<file path="config.mk">
export PLATFORM = asap7
export DESIGN_NAME = packet_link_arbiter
export DESIGN_NICKNAME = d
export VERILOG_FILES = /design/src/rtl/packet_link_arbiter.sv
export SDC_FILE = /design/constraint.sdc
export NUM_CORES = 1
export LEC_CHECK = 0
export BUFFER_PORTS_ARGS = -buffer_cell BUFx2_ASAP7_75t_R
export CAP_MARGIN = 40
export CORE_MARGIN = 1
export CORE_UTILIZATION = 23
export CORNER = BC
export CTS_BUF_LIST = BUFx4_ASAP7_75t_R BUFx8_ASAP7_75t_R BUFx16f_ASAP7_75t_R
export DETAILED_ROUTE_END_ITERATION = 10
export PLACE_DENSITY = 0.45
export SLEW_MARGIN = 5
export SYNTH_ARGS = -nofsm -noshare
export SYNTH_HDL_FRONTEND = slang
export SYNTH_SLANG_ARGS = --single-unit
</file>
<file path="constraint.sdc">
# times in ps, capacitances in fF
create_clock -name clk -period 256 [get_ports clk]
set_input_delay 12.8 -clock clk [delete_from_list [all_inputs] [get_ports clk]]
set_output_delay 12.8 -clock clk [all_outputs]
set_load 1 [all_outputs]
</file>
<file path="src/rtl/packet_link_arbiter.sv">
// Round-robin arbiter that hands a single 13-bit flit link to one of four
// packet sources at a time, holding ownership until end-of-packet or a flit cap.
module packet_link_arbiter #(
  parameter int NREQ     = 4,
  parameter int MAXFLITS = 16
) (
  input  logic                 clk,
  input  logic                 rst,
  input  logic [NREQ-1:0]      in_valid,
  input  logic [13*NREQ-1:0]   in_packet,
  output logic [NREQ-1:0]      in_ready,
  output logic                 out_valid,
  output logic [12:0]          out_packet,
  input  logic                 out_ready,
  output logic [NREQ-1:0]      grant,
  output logic                 complete,
  output logic                 overflow,
  output logic [4:0]           flit_count
);

  typedef enum logic [1:0] {
    IDLE = 2'd0,
    XFER = 2'd1,
    DONE = 2'd2
  } state_t;

  localparam logic [4:0] MAX_CNT = 5'(MAXFLITS);

  state_t      state_r, state_s;
  logic [3:0]  grant_r, grant_s;
  logic [1:0]  owner_r, owner_s;
  logic [1:0]  rr_ptr_r, rr_ptr_s;
  logic [4:0]  cnt_r, cnt_s;
  logic        complete_r, complete_s;
  logic        overflow_r, overflow_s;

  logic [7:0]  dbl_s;
  logic [3:0]  rot_s;
  logic [1:0]  win_off_s, win_idx_s;
  logic [12:0] flit_s;
  logic        owner_valid_s, hs_s;
  logic [4:0]  cnt_inc_s;

  // Round-robin pick: rotate requests so rr_ptr lands at bit 0, take lowest set bit
  always_comb begin
    dbl_s = {in_valid, in_valid};
    rot_s = 4'(dbl_s >> rr_ptr_r);
    casez (rot_s)
      4'b???1: win_off_s = 2'd0;
      4'b??10: win_off_s = 2'd1;
      4'b?100: win_off_s = 2'd2;
      4'b1000: win_off_s = 2'd3;
      default: win_off_s = 2'd0;
    endcase
    win_idx_s = rr_ptr_r + win_off_s;
  end

  // Owner flit mux, handshake detect and saturating flit increment
  always_comb begin
    case (owner_r)
      2'd0:    flit_s = in_packet[12:0];
      2'd1:    flit_s = in_packet[25:13];
      2'd2:    flit_s = in_packet[38:26];
      2'd3:    flit_s = in_packet[51:39];
      default: flit_s = 13'd0;
    endcase
    owner_valid_s = in_valid[owner_r];
    hs_s          = (state_r == XFER) & owner_valid_s & out_ready;
    cnt_inc_s     = (cnt_r == 5'd31) ? 5'd31 : cnt_r + 5'd1;
  end

  // Link-side outputs pass through combinationally only while a packet is moving
  always_comb begin
    out_valid  = 1'b0;
    out_packet = 13'd0;
    in_ready   = 4'b0000;
    if (state_r == XFER) begin
      out_valid  = owner_valid_s;
      out_packet = flit_s;
      in_ready   = grant_r & {4{out_ready}};
    end else begin
      out_valid  = 1'b0;
      out_packet = 13'd0;
      in_ready   = 4'b0000;
    end
  end

  // Next-state and next-register values
  always_comb begin
    state_s    = state_r;
    grant_s    = grant_r;
    owner_s    = owner_r;
    rr_ptr_s   = rr_ptr_r;
    cnt_s      = cnt_r;
    complete_s = 1'b0;
    overflow_s = 1'b0;
    case (state_r)
      IDLE: begin
        if (|in_valid) begin
          state_s = XFER;
          grant_s = 4'b0001 << win_idx_s;
          owner_s = win_idx_s;
          cnt_s   = 5'd0;
        end else begin
          grant_s = 4'b0000;
        end
      end
      XFER: begin
        if (hs_s) begin
          cnt_s = cnt_inc_s;
          if (flit_s[12]) begin
            state_s    = DONE;
            complete_s = 1'b1;
          end else if (cnt_inc_s == MAX_CNT) begin
            // Cap reached without eop: cut the packet short and flag it
            state_s    = DONE;
            complete_s = 1'b1;
            overflow_s = 1'b1;
          end else begin
            state_s = XFER;
          end
        end else begin
          cnt_s = cnt_r;
        end
      end
      DONE: begin
        state_s  = IDLE;
        grant_s  = 4'b0000;
        rr_ptr_s = owner_r + 2'd1;
      end
      default: begin
        state_s = IDLE;
        grant_s = 4'b0000;
      end
    endcase
  end

  // FSM state register
  always_ff @(posedge clk or posedge rst) begin
    if (rst) begin
      state_r <= IDLE;
    end else begin
      state_r <= state_s;
    end
  end

  // Ownership, pointer, count and pulse registers
  always_ff @(posedge clk or posedge rst) begin
    if (rst) begin
      grant_r    <= 4'b0000;
      owner_r    <= 2'd0;
      rr_ptr_r   <= 2'd0;
      cnt_r      <= 5'd0;
      complete_r <= 1'b0;
      overflow_r <= 1'b0;
    end else begin
      grant_r    <= grant_s;
      owner_r    <= owner_s;
      rr_ptr_r   <= rr_ptr_s;
      cnt_r      <= cnt_s;
      complete_r <= complete_s;
      overflow_r <= overflow_s;
    end
  end

  assign grant      = grant_r;
  assign complete   = complete_r;
  assign overflow   = overflow_r;
  assign flit_count = cnt_r;

endmodule

</file>
==> results.txt, run 1 <==
----------------------------------------------------
[Run status]
  Status ... finished clean

[Final layout]
  Final-stage net count ... 364
  Area of the multi-input gates ... 15.7 um2
  Design Area, Final ... 33.2 um2
  Sequential cell area ... 6.44 um2
  Ratio of cells with drive above 1 in the final layout ... 58.6%
  Commonest non-fill, non-tap cell in the layout ... BUFx2
  Area overhead of the layout relative to synthesis ... 35.1%
  # diodes ... 0
  Final design utilization ... 32.4%
  Fill cell count ... 543
  Number of cells in the finished layout apart from fillers ... 378
  Most frequent cells in the layout ... 88 x BUFx2, 38 x AND2x2, 29 x AO21x1, 21 x INVx1

[Logic synthesis]
  Cell types occupying the most area after synthesis ... DFFASRHQNx1 26%, AND2x2 14%, AO21x1 10%
  Cell count after synthesis ... 206
  Summed instance area of the synthesized netlist ... 24.6 um2
  Per-instance average area after synthesis ... 0.119 um2
  Portion of the post-synthesis area used by sequential elements ... 26.2%
  Number of warning messages in the yosys log ... 1
  Yosys reg bits ... 17
  Share of the synthesized area in the top cell type ... 26.2%
  Library cell with the largest summed area after synthesis ... DFFASRHQNx1
  Number of distinct library cells after synthesis ... 35

[Flow run]
  Count of maximum capacitance violations ... 0

[Placed design]
  Area of placed instances ... 32.7 um2
  DP HPWL ... 537 um
  Final GP Congestion ... 0.553
  Number of instances in the placed design ... 373
  Buffers on Ports ... 87
  Worst slack after detailed placement ... 61.1 ps

[Routing]
  WL final ... 663 um
  Number of design-rule violations left by the first detailed-router iteration ... 58
  Average routed wire per standard cell ... 1.75 um
  Residual antenna-violating net count after detailed routing ... 0
  M4 WL ... 104 um
  Initial DRT Pass Iterations ... 3
  DRC viols ... 0
  Routed length on M3 ... 270 um
  Total number of vias ... 2,193
  Length of routed wiring on M2 ... 264 um
  Vias per std cell ... 5.80

[Power]
  Worst VDD drop ... 7.30 mV
  Total chip power ... 918 uW
  P_leak ... 18.2 nW
  Power density over cell area ... 27,600 nW/um2

[STA]
  Finish-stage setup viols ... 0
  Final period util ... 90.0%
  Total negative slack ... 0 ps
  Hold Vio Cnt, Final ... 0
  Peak Freq ... 4340 MHz
  Post-route clock skew ... 1.67 ps
  Worst Hold Slack ... 9.68 ps
  Transition at the pin with the smallest max-transition slack ... 106 ps
  Number of max-slew violations in the final report ... 0
  Final critical delay including setup and external delays ... 230 ps
  Final WS setup ... 25.6 ps
  Headroom to the max-slew limit ... 66.8%
  Unrepaired setup endpoints after global routing ... no

[Clock tree]
  Number of buffers created by CTS ... 3
  Clock latency reported for the late side of the worst-skew pair ... 38 ps
  Maximum buffer depth of the clock tree ... 2
  Clock tree from TritonCTS ... done
  Number of sinks on the clock net ... 17
  Clk root buf ... BUFx4
  Clock transition at path regs ... 15 ps
  CTS H-tree depth ... 1
  Post-cts repair resize count ... 0

[Global routing]
  Largest net degree at the start of global routing ... 33
  Global-route wire length before repair ... 1060 um
  All-Layer GR Usage ... 5.34%
  Vias in the first global route ... 2,159
  Total congestion overflow ... 0

[Setup path]
  Kind of capture point of the worst setup path ... output pin
  Slack of the worst reg-to-reg path ... 61 ps
  Logic depth of the worst register-to-register path ... 5
  Crit path DAT ... 218 ps
  Cell Chain, Critical Path ... INVx1 -> BUFx3 -> AO21x1 -> OR2x2 -> OA211x2 -> BUFx2
  Cell type of the slowest stage on the worst timing path ... DFFASRHQNx1
  Kind of critical path ... reg -> out
  Launch instance of the worst register-to-register path ... owner_r[0]
  Maximum cell stage delay along the critical path ... 44 ps
  Startpoint kind of the worst setup timing path ... register
  CP Max Fanout ... 24
  Required arrival time at the worst endpoint ... 243 ps
  Worst flop-to-flop path endpoint ... flit_count[1]

[Floorplan]
  Placement row count ... 37
  Die outline area ... 152 um2
  Die height ... 12.3 um
  Die extent in x ... 12.3 um
  Initial Util ... 24.0%
  Count of boundary I/O pins ... 88
  Placeable core region ... 102 um2

[Min path]
  Worst min path class ... in -> async

----------------------------------------------------
==> cell families after synthesis <==
family          share of synthesized area, %
compound gates                          32.5
xor+xnor                               0.652
buf+inv                                 9.91
flops                                   26.2
other cells                            0.178
simple gates                            30.5
==> state kept, by name, indices dropped and copies added (netlist names) <==
name	cells
state_r	2
owner_r	2
rr_ptr_r	2
grant	4
flit_count	5
overflow	1
complete	1
==> what timing repair did <==
item	4_1_cts	5_1_grt
hold buffers	1	0
setup buffers	0	0
endpoints found under the hold margin	2	0
==> Yosys cell counts <==
cell and number:
AO21x1 29, AND3x2 1, OR4x2 1, XOR2x2 1, OR2x2 12, AO221x2 1, OR3x4 1, NAND2x1 9
INVx2 2, TIEHIx1 1, OAI21x1 1, OR4x1 3, AOI221x1 1, AND4x2 1, AO32x1 4, AND3x1 3
AND2x2 38, OA31x2 1, AO221x1 3, AO211x2 2, OR3x1 2, BUFx6f 4, AOI21x1 3, OA21x2 4
OA211x2 15, DFFASRHQNx1 17, OR5x1 2, BUFx4f 2, OA221x2 1, INVx1 21, NAND3x2 1, BUFx2 8
AOI211x1 2, OAI22x1 2, NOR2x1 7
==> report_power, final <==
| part | total, mW | internal, mW | switching [mW] |
|---|---|---|---|
| Clock | 0.0704 | 0.0373 | 0.0331 |
| Combinational | 0.676 | 0.374 | 0.302 |
| Sequential | 0.171 | 0.135 | 0.0364 |
==> cell type report <==
cell class,count,share of cell area [%]
multi-input cells,151,47.1
repair buffers,92,20.4
flip-flops and latches,17,19.4
well taps,74,6.50
inverters,23,3.12
tie cells,17,2.24
clock buffers,4,1.23
==> how the worst max path moves through the flow <==
stage,start,to,slack (ps)
final,owner_r[0],out_packet[5],26
after global routing,owner_r[0],out_packet[10],18
after CTS,owner_r[0],out_packet[10],27
after detailed placement,owner_r[0],flit_count[1],61
after global placement,owner_r[0],flit_count[1],62
after floorplan,owner_r[0],flit_count[1],82
==> routing by layer <==
metal / vias up / share of wire [%] / global-route usage [%]
M1: 892 / - / -
M2: 1131 / 40 / 12.0
M3: 144 / 41 / 9.30
M4: 26 / 16 / 3.44
M5: 0 / 3.5 / 1.64
M6: 0 / 0 / 0
M7: - / 0 / 0
==> worst max-delay path: cells and delay by family, from the launching register on <==
| kind | cells | cell delay (ps) |
|---|---|---|
| buffers and inverters | 3 | 66 |
| flip-flops | 1 | 44 |
| AND/OR/NAND/NOR | 1 | 15 |
| AO/OA/AOI/OAI | 2 | 47 |
No activity file was read; power rests on OpenSTA's default activity.
==> run 2: changes to the inputs <==
Settings changed: PLACE_DENSITY 0.45 to 0.47.
Clock period 256 ps to 209 ps, I/O delays scaled along.
==> run 2 against run 1 <==
The run now ends with negative setup slack unresolved. Global-route usage up 0.17 points. Core utilization up 0.92 points. Combinational power up 32%. Cell count up 2.4%. Critical endpoint is now out_packet[4]. Clock skew about the same. Non-clock buffer count up 9. Clock power up 23%. Clock-buffer cell count unchanged. Final area up 2.9%. Die area unchanged. Register-to-register slack worse by 47 ps.
==> results.txt, run 2 (synthesis results as in run 1) <==
----------------------------------------------------
[Final layout]
  Design Area, Final ... 34.2 um2 (+2.9%)
  # diodes ... 0 (unchanged)
  Final-stage net count ... 373 (+2.5%)
  Most frequent cells in the layout ... 89 x BUFx2, 38 x AND2x2, 29 x AO21x1, 21 x INVx1
  Fill cell count ... 563 (+3.7%)
  Area of the multi-input gates ... 15.7 um2 (unchanged)
  Ratio of cells with drive above 1 in the final layout ... 59.7% (+1.2 points)
  Commonest non-fill, non-tap cell in the layout ... BUFx2
  Largest register FFs ... 5 (unchanged)
  Area overhead of the layout relative to synthesis ... 39.0%
  Final design utilization ... 33.3% (+0.92 points)
  Sequential cell area ... 6.44 um2 (unchanged)
  Number of cells in the finished layout apart from fillers ... 387 (+2.4%)

[Power]
  Power share of the clock group ... 7.3% (-0.4 points)
  Switching share of total power ... 39.8% (-0.69 points)
  Combinational Power Share ... 75.3% (+1.6 points)
  Switching component of the power ... 470 uW (+26%)
  Power density over cell area ... 34,600 nW/um2 (+25%)
  Internal power ... 711 uW (+30%)
  Share of total power in sequential cells ... 17.4% (-1.3 points)
  Worst VDD drop ... 7.74 mV (+6.0%)
  P_leak ... 19.1 nW (+5.0%)

[Clock tree]
  Clk root buf ... BUFx4
  Clock latency reported for the late side of the worst-skew pair ... 38 ps (about the same)
  CTS H-tree depth ... 1 (unchanged)
  Clock transition at path regs ... 15 ps (about the same)
  Maximum buffer depth of the clock tree ... 2 (unchanged)
  Clock tree from TritonCTS ... done
  Number of buffers created by CTS ... 3 (unchanged)
  Number of sinks on the clock net ... 17 (unchanged)

[Routing]
  WL final ... 697 um (+5.1%)
  Number of design-rule violations left by the first detailed-router iteration ... 33 (-43%)
  Residual antenna-violating net count after detailed routing ... 0 (unchanged)
  Average routed wire per standard cell ... 1.80 um (+2.7%)
  Total number of vias ... 2,230 (+1.7%)
  Initial DRT Pass Iterations ... 3 (unchanged)
  DRC viols ... 0 (unchanged)
  Vias per std cell ... 5.76 (-0.68%)

[Placed design]
  Buffers on Ports ... 87 (unchanged)
  Worst slack after detailed placement ... 20.5 ps (-40.5 ps)
  Final GP Congestion ... 0.546 (-1.2%)
  Area of placed instances ... 33.0 um2 (+0.80%)
  DP HPWL ... 533 um (-0.75%)
  Number of instances in the placed design ... 376 (+0.80%)

[Run status]
  Status ... finished, violations left
  Violated checks ... negative setup slack

[Floorplan]
  Placeable core region ... 102 um2 (unchanged)
  Die height ... 12.3 um (unchanged)
  Die outline area ... 152 um2 (unchanged)
  Die extent in x ... 12.3 um (unchanged)
  Count of boundary I/O pins ... 88 (unchanged)
  Placement row count ... 37 (unchanged)
  Initial Util ... 24.0% (unchanged)

[STA]
  Transition at the pin with the smallest max-transition slack ... 113 ps (+6.62 ps)
  Final critical delay including setup and external delays ... 216 ps
  Final WS setup ... -6.53 ps (-32.2 ps)
  Unrepaired setup endpoints after global routing ... yes
  Finish-stage setup viols ... 13 (+13)
  Hold Vio Cnt, Final ... 0 (unchanged)
  Peak Freq ... 4640 MHz
  Final period util ... 103%
  Worst Hold Slack ... 9.82 ps (+0.136 ps)
  Post-route clock skew ... 1.67 ps (+0.00277 ps)
  Number of max-slew violations in the final report ... 0 (unchanged)
  Headroom to the max-slew limit ... 64.7% (-2.1 points)

[Min path]
  Worst min path class ... in -> async

[Setup path]
  Crit path DAT ... 205 ps (-12 ps)
  Cell type of the slowest stage on the worst timing path ... DFFASRHQNx1
  Required arrival time at the worst endpoint ... 199 ps (-45 ps)
  Startpoint kind of the worst setup timing path ... register
  Maximum cell stage delay along the critical path ... 53 ps (+9 ps)
  Kind of capture point of the worst setup path ... output pin
  Kind of critical path ... reg -> out
  CP Max Fanout ... 14 (-42%)
  Cell Chain, Critical Path ... BUFx6f -> AND2x2 -> AO21x1 -> OR2x2 -> OA211x2 -> BUFx2

[Global routing]
  Total congestion overflow ... 0 (unchanged)
  Vias in the first global route ... 2,208 (+2.3%)
  Largest net degree at the start of global routing ... 18 (-45%)
  All-Layer GR Usage ... 5.50% (+0.17 points)
  Global-route wire length before repair ... 1070 um (+0.94%)

[Flow run]
  Count of maximum capacitance violations ... 0 (unchanged)

----------------------------------------------------
run 2: cell types whose count changed in the layout (fill, tap and decap cells not counted), sizes merged:
cell / before / now
BUF: 96 / 105
run 2: repair_timing:
action | 4_1_cts | 5_1_grt
hold buffers | 1 | 0
endpoints found under the setup margin | 14 | 14
cloned | 2 | 0
resized for setup | 6 | 1
hold endpoints to repair | 17 | 0
setup buffers | 4 | 0
run 2: through the flow:
step	TNS, ps	power, mW
finish	-67.1	1.18
global route	-168	1.24
CTS	-65.3	1.19
detailed placement	0	1.07
global placement	0	1.06
floorplan	0	0.876
run 2: layout make-up:
class,count,share of cell area (%)
Multi-Input combinational cell,151,45.8
Clock buffer,4,1.20
Inverter,23,3.03
Tap cell,74,6.32
Timing Repair Buffer,101,22.6
Tie cell,17,2.18
Sequential cell,17,18.9
run 2: critical path: cells and delay by family, from the launching register on:
kind	cells	cell delay [ps]
simple gates	2	34
buf+inv	2	37
flops	1	53
compound gates	2	39
run 2: path summary, 6_finish.rpt:
| check | cells after the start | slack [ps] | to | startpoint |
|---|---|---|---|---|
| worst max-delay path | 6 | -7 | out_packet[4] | owner_r[0] |
| worst min-delay path | 3 | 10 | grant[1] | rst |
| worst max register to register | 5 | 14 | overflow | owner_r[0] |
| worst min register to register | 1 | 48 | flit_count[2] | flit_count[2] |
| max in group asynchronous | 3 | 181 | owner_r[0] | rst |
| min in group clk | 5 | 13 | flit_count[4] | out_ready |
run 2: power groups by stage:
stage	registers, mW	clock network [mW]	logic (mW)
after floorplan	0.203	0	0.673
after global placement	0.206	0	0.857
after detailed placement	0.208	0	0.858
after CTS	0.206	0.0872	0.899
after global routing	0.209	0.0913	0.938
final	0.205	0.0865	0.889
run 2: metal layers:
metal  routed length, um  global-route usage [%]  up-vias  part of all wire, %
M1                     -                       -      910                    -
M2                   269                    11.4     1153                   39
M3                   300                    10.4      141                   43
M4                   105                    3.70       26                   15
M5                    22                    1.56        0                  3.2
M6                     0                       0        0                    0
M7                     0                       0        -                    0
==> run 3: changes to the inputs <==
Settings changed: TNS_END_PERCENT set to 1.
==> run 3 against run 2 <==
The flow still finishes with violations (negative setup slack). Via count is 0.40% lower. Non-clock buffer count stayed put. Routed wire length is 0.14% lower. Largest cell class unchanged. Highest routed layer unchanged. Critical endpoint is now out_packet[9]. Maximum frequency is 0.44% higher. Clock-buffer cell count stayed put. Critical path depth stayed put.
==> results.txt, run 3 (synthesis results as in run 1) <==
----------------------------------------------------
[Floorplan]
  Initial Util ... 24.0% (unchanged)
  Placement row count ... 37 (unchanged)
  Placeable core region ... 102 um2 (unchanged)
  Die height ... 12.3 um (unchanged)
  Die extent in x ... 12.3 um (unchanged)
  Count of boundary I/O pins ... 88 (unchanged)
  Die outline area ... 152 um2 (unchanged)

[Min path]
  Worst min path class ... in -> async

[Final layout]
  Design Area, Final ... 34.1 um2 (-0.17%)
  Final-stage net count ... 373 (unchanged)
  Area overhead of the layout relative to synthesis ... 38.7%
  # diodes ... 0 (unchanged)
  Most frequent cells in the layout ... 89 x BUFx2, 38 x AND2x2, 29 x AO21x1, 21 x INVx1
  Ratio of cells with drive above 1 in the final layout ... 59.7% (unchanged)
  Fill cell count ... 569 (+1.1%)
  Largest register FFs ... 5 (unchanged)
  Commonest non-fill, non-tap cell in the layout ... BUFx2

[Clock tree]
  Clock tree from TritonCTS ... done
  Clock transition at path regs ... 15 ps (about the same)
  CTS H-tree depth ... 1 (unchanged)
  Clk root buf ... BUFx4
  Number of sinks on the clock net ... 17 (unchanged)
  Clock latency reported for the late side of the worst-skew pair ... 38 ps (about the same)
  Maximum buffer depth of the clock tree ... 2 (unchanged)
  Number of buffers created by CTS ... 3 (unchanged)

[Power]
  Worst VDD drop ... 7.73 mV (-0.11%)
  Power density over cell area ... 34,500 nW/um2 (-0.19%)
  Switching component of the power ... 469 uW (-0.28%)
  Power share of the clock group ... 7.3% (about the same)
  P_leak ... 19.0 nW (-0.48%)
  Share of total power in sequential cells ... 17.5% (about the same)
  Internal power ... 708 uW (-0.42%)
  Combinational Power Share ... 75.2% (about the same)
  Switching share of total power ... 39.8% (about the same)

[Routing]
  WL final ... 696 um (-0.14%)
  Vias per std cell ... 5.74 (-0.40%)
  DRC viols ... 0 (unchanged)
  Initial DRT Pass Iterations ... 3 (unchanged)
  Residual antenna-violating net count after detailed routing ... 0 (unchanged)
  Average routed wire per standard cell ... 1.80 um (-0.14%)
  Number of design-rule violations left by the first detailed-router iteration ... 50 (+52%)
  Total number of vias ... 2,221 (-0.40%)

[STA]
  Number of max-slew violations in the final report ... 0 (unchanged)
  Peak Freq ... 4660 MHz (+0.44%)
  Post-route clock skew ... 1.55 ps (-0.119 ps)
  Finish-stage setup viols ... 14 (+1)
  Final critical delay including setup and external delays ... 215 ps (-0.947 ps)
  Worst Hold Slack ... 9.43 ps (-0.388 ps)
  Unrepaired setup endpoints after global routing ... yes
  Hold Vio Cnt, Final ... 0 (unchanged)
  Headroom to the max-slew limit ... 65.1% (+0.39 points)
  Final WS setup ... -5.58 ps (+0.947 ps)
  Transition at the pin with the smallest max-transition slack ... 112 ps (-1.26 ps)
  Final period util ... 103% (-0.45 points)

[Global routing]
  Largest net degree at the start of global routing ... 25 (+7)
  Total congestion overflow ... 0 (unchanged)
  Vias in the first global route ... 2,171 (-1.7%)
  All-Layer GR Usage ... 5.37% (-0.13 points)
  Global-route wire length before repair ... 1050 um (-2.1%)

[Setup path]
  Launch instance of the worst register-to-register path ... owner_r[0]
  Logic depth of the worst register-to-register path ... 5 (unchanged)
  CP Max Fanout ... 14 (unchanged)
  Kind of critical path ... reg -> out
  Required arrival time at the worst endpoint ... 199 ps (about the same)
  Worst flop-to-flop path endpoint ... overflow
  Crit path DAT ... 204 ps (about the same)
  Startpoint kind of the worst setup timing path ... register
  Slack of the worst reg-to-reg path ... 14 ps (about the same)
  Kind of capture point of the worst setup path ... output pin

[Placed design]
  Buffers on Ports ... 87 (unchanged)
  Final GP Congestion ... 0.546 (unchanged)
  DP HPWL ... 533 um (unchanged)
  Area of placed instances ... 33.0 um2 (unchanged)

[Run status]
  Status ... finished, violations left
  Violated checks ... negative setup slack

[Flow run]
  Count of maximum capacitance violations ... 0 (unchanged)

----------------------------------------------------
run 3: changes by cell type in the layout (fill, tap and decap cells not counted):
| cell | before | now |
|---|---|---|
| BUFx3 | 9 | 10 |
| BUFx6f | 3 | 2 |
run 3: layout make-up:
| cell class | count | area, um2 | area share (%) |
|---|---|---|---|
| multi-input cells | 151 | 15.7 | 45.9 |
| clock buffers | 4 | 0.408 | 1.20 |
| tie cells | 17 | 0.744 | 2.18 |
| well taps | 74 | 2.16 | 6.33 |
| repair buffers | 101 | 7.65 | 22.4 |
| flip-flops and latches | 17 | 6.44 | 18.9 |
| inverters | 23 | 1.04 | 3.04 |
run 3: through the flow:
| step | worst slack, ps | cells | setup TNS (ps) | util (%) | power [mW] |
|---|---|---|---|---|---|
| 2_1_floorplan | 34.5 | 222 | 0 | - | 0.876 |
| 3_3_place_gp | 22.1 | 376 | 0 | 32.2 | 1.06 |
| 3_5_place_dp | 20.5 | 376 | 0 | 32.2 | 1.07 |
| 4_1_cts | -5.92 | 385 | -66.9 | 33.1 | 1.18 |
| 5_1_grt | -13.2 | 387 | -163 | 33.3 | 1.23 |
| 6_report | -5.58 | 387 | -54.7 | 33.3 | 1.18 |
run 3: timing repair:
| action | 4_1_cts | 5_1_grt |
|---|---|---|
| hold endpoints to repair | 17 | 0 |
| resized for setup | 7 | 0 |
| hold buffers | 1 | 0 |
| setup buffers | 3 | 1 |
| pin swaps | 5 | 0 |
| gates cloned | 1 | 1 |
| setup endpoints to repair | 14 | 14 |
run 3: worst max-delay path by stage:
stage	start	end	slack [ps]	cells after the start
floorplan	owner_r[0]	flit_count[1]	35	6
global placement	owner_r[0]	out_packet[5]	22	6
detailed placement	owner_r[0]	out_packet[4]	21	6
CTS	owner_r[0]	out_packet[0]	-6	6
global route	owner_r[0]	out_packet[7]	-13	6
finish	owner_r[0]	out_packet[9]	-6	6
run 3: power groups by stage:
stage	clock network [mW]	logic (mW)	registers, mW
global placement	0	0.857	0.206
CTS	0.0872	0.888	0.206
detailed placement	0	0.858	0.208
global route	0.0913	0.935	0.209
floorplan	0	0.673	0.203
finish	0.0859	0.885	0.205
run 3: per-layer routing:
metal	up-vias	track usage (%)	wire length [um]
M7	-	0	0
M6	0	0	0
M5	0	1.56	22
M4	27	3.70	107
M3	145	9.98	300
M2	1139	11.2	267
M1	910	-	-
run 3: worst max-delay path, stage by stage (launching register included):
cell	delay, ps
DFFASRHQNx1	53
BUFx6f	22
AND2x2	18
AO21x1	15
OR2x2	15
OA211x2	24
BUFx2	15
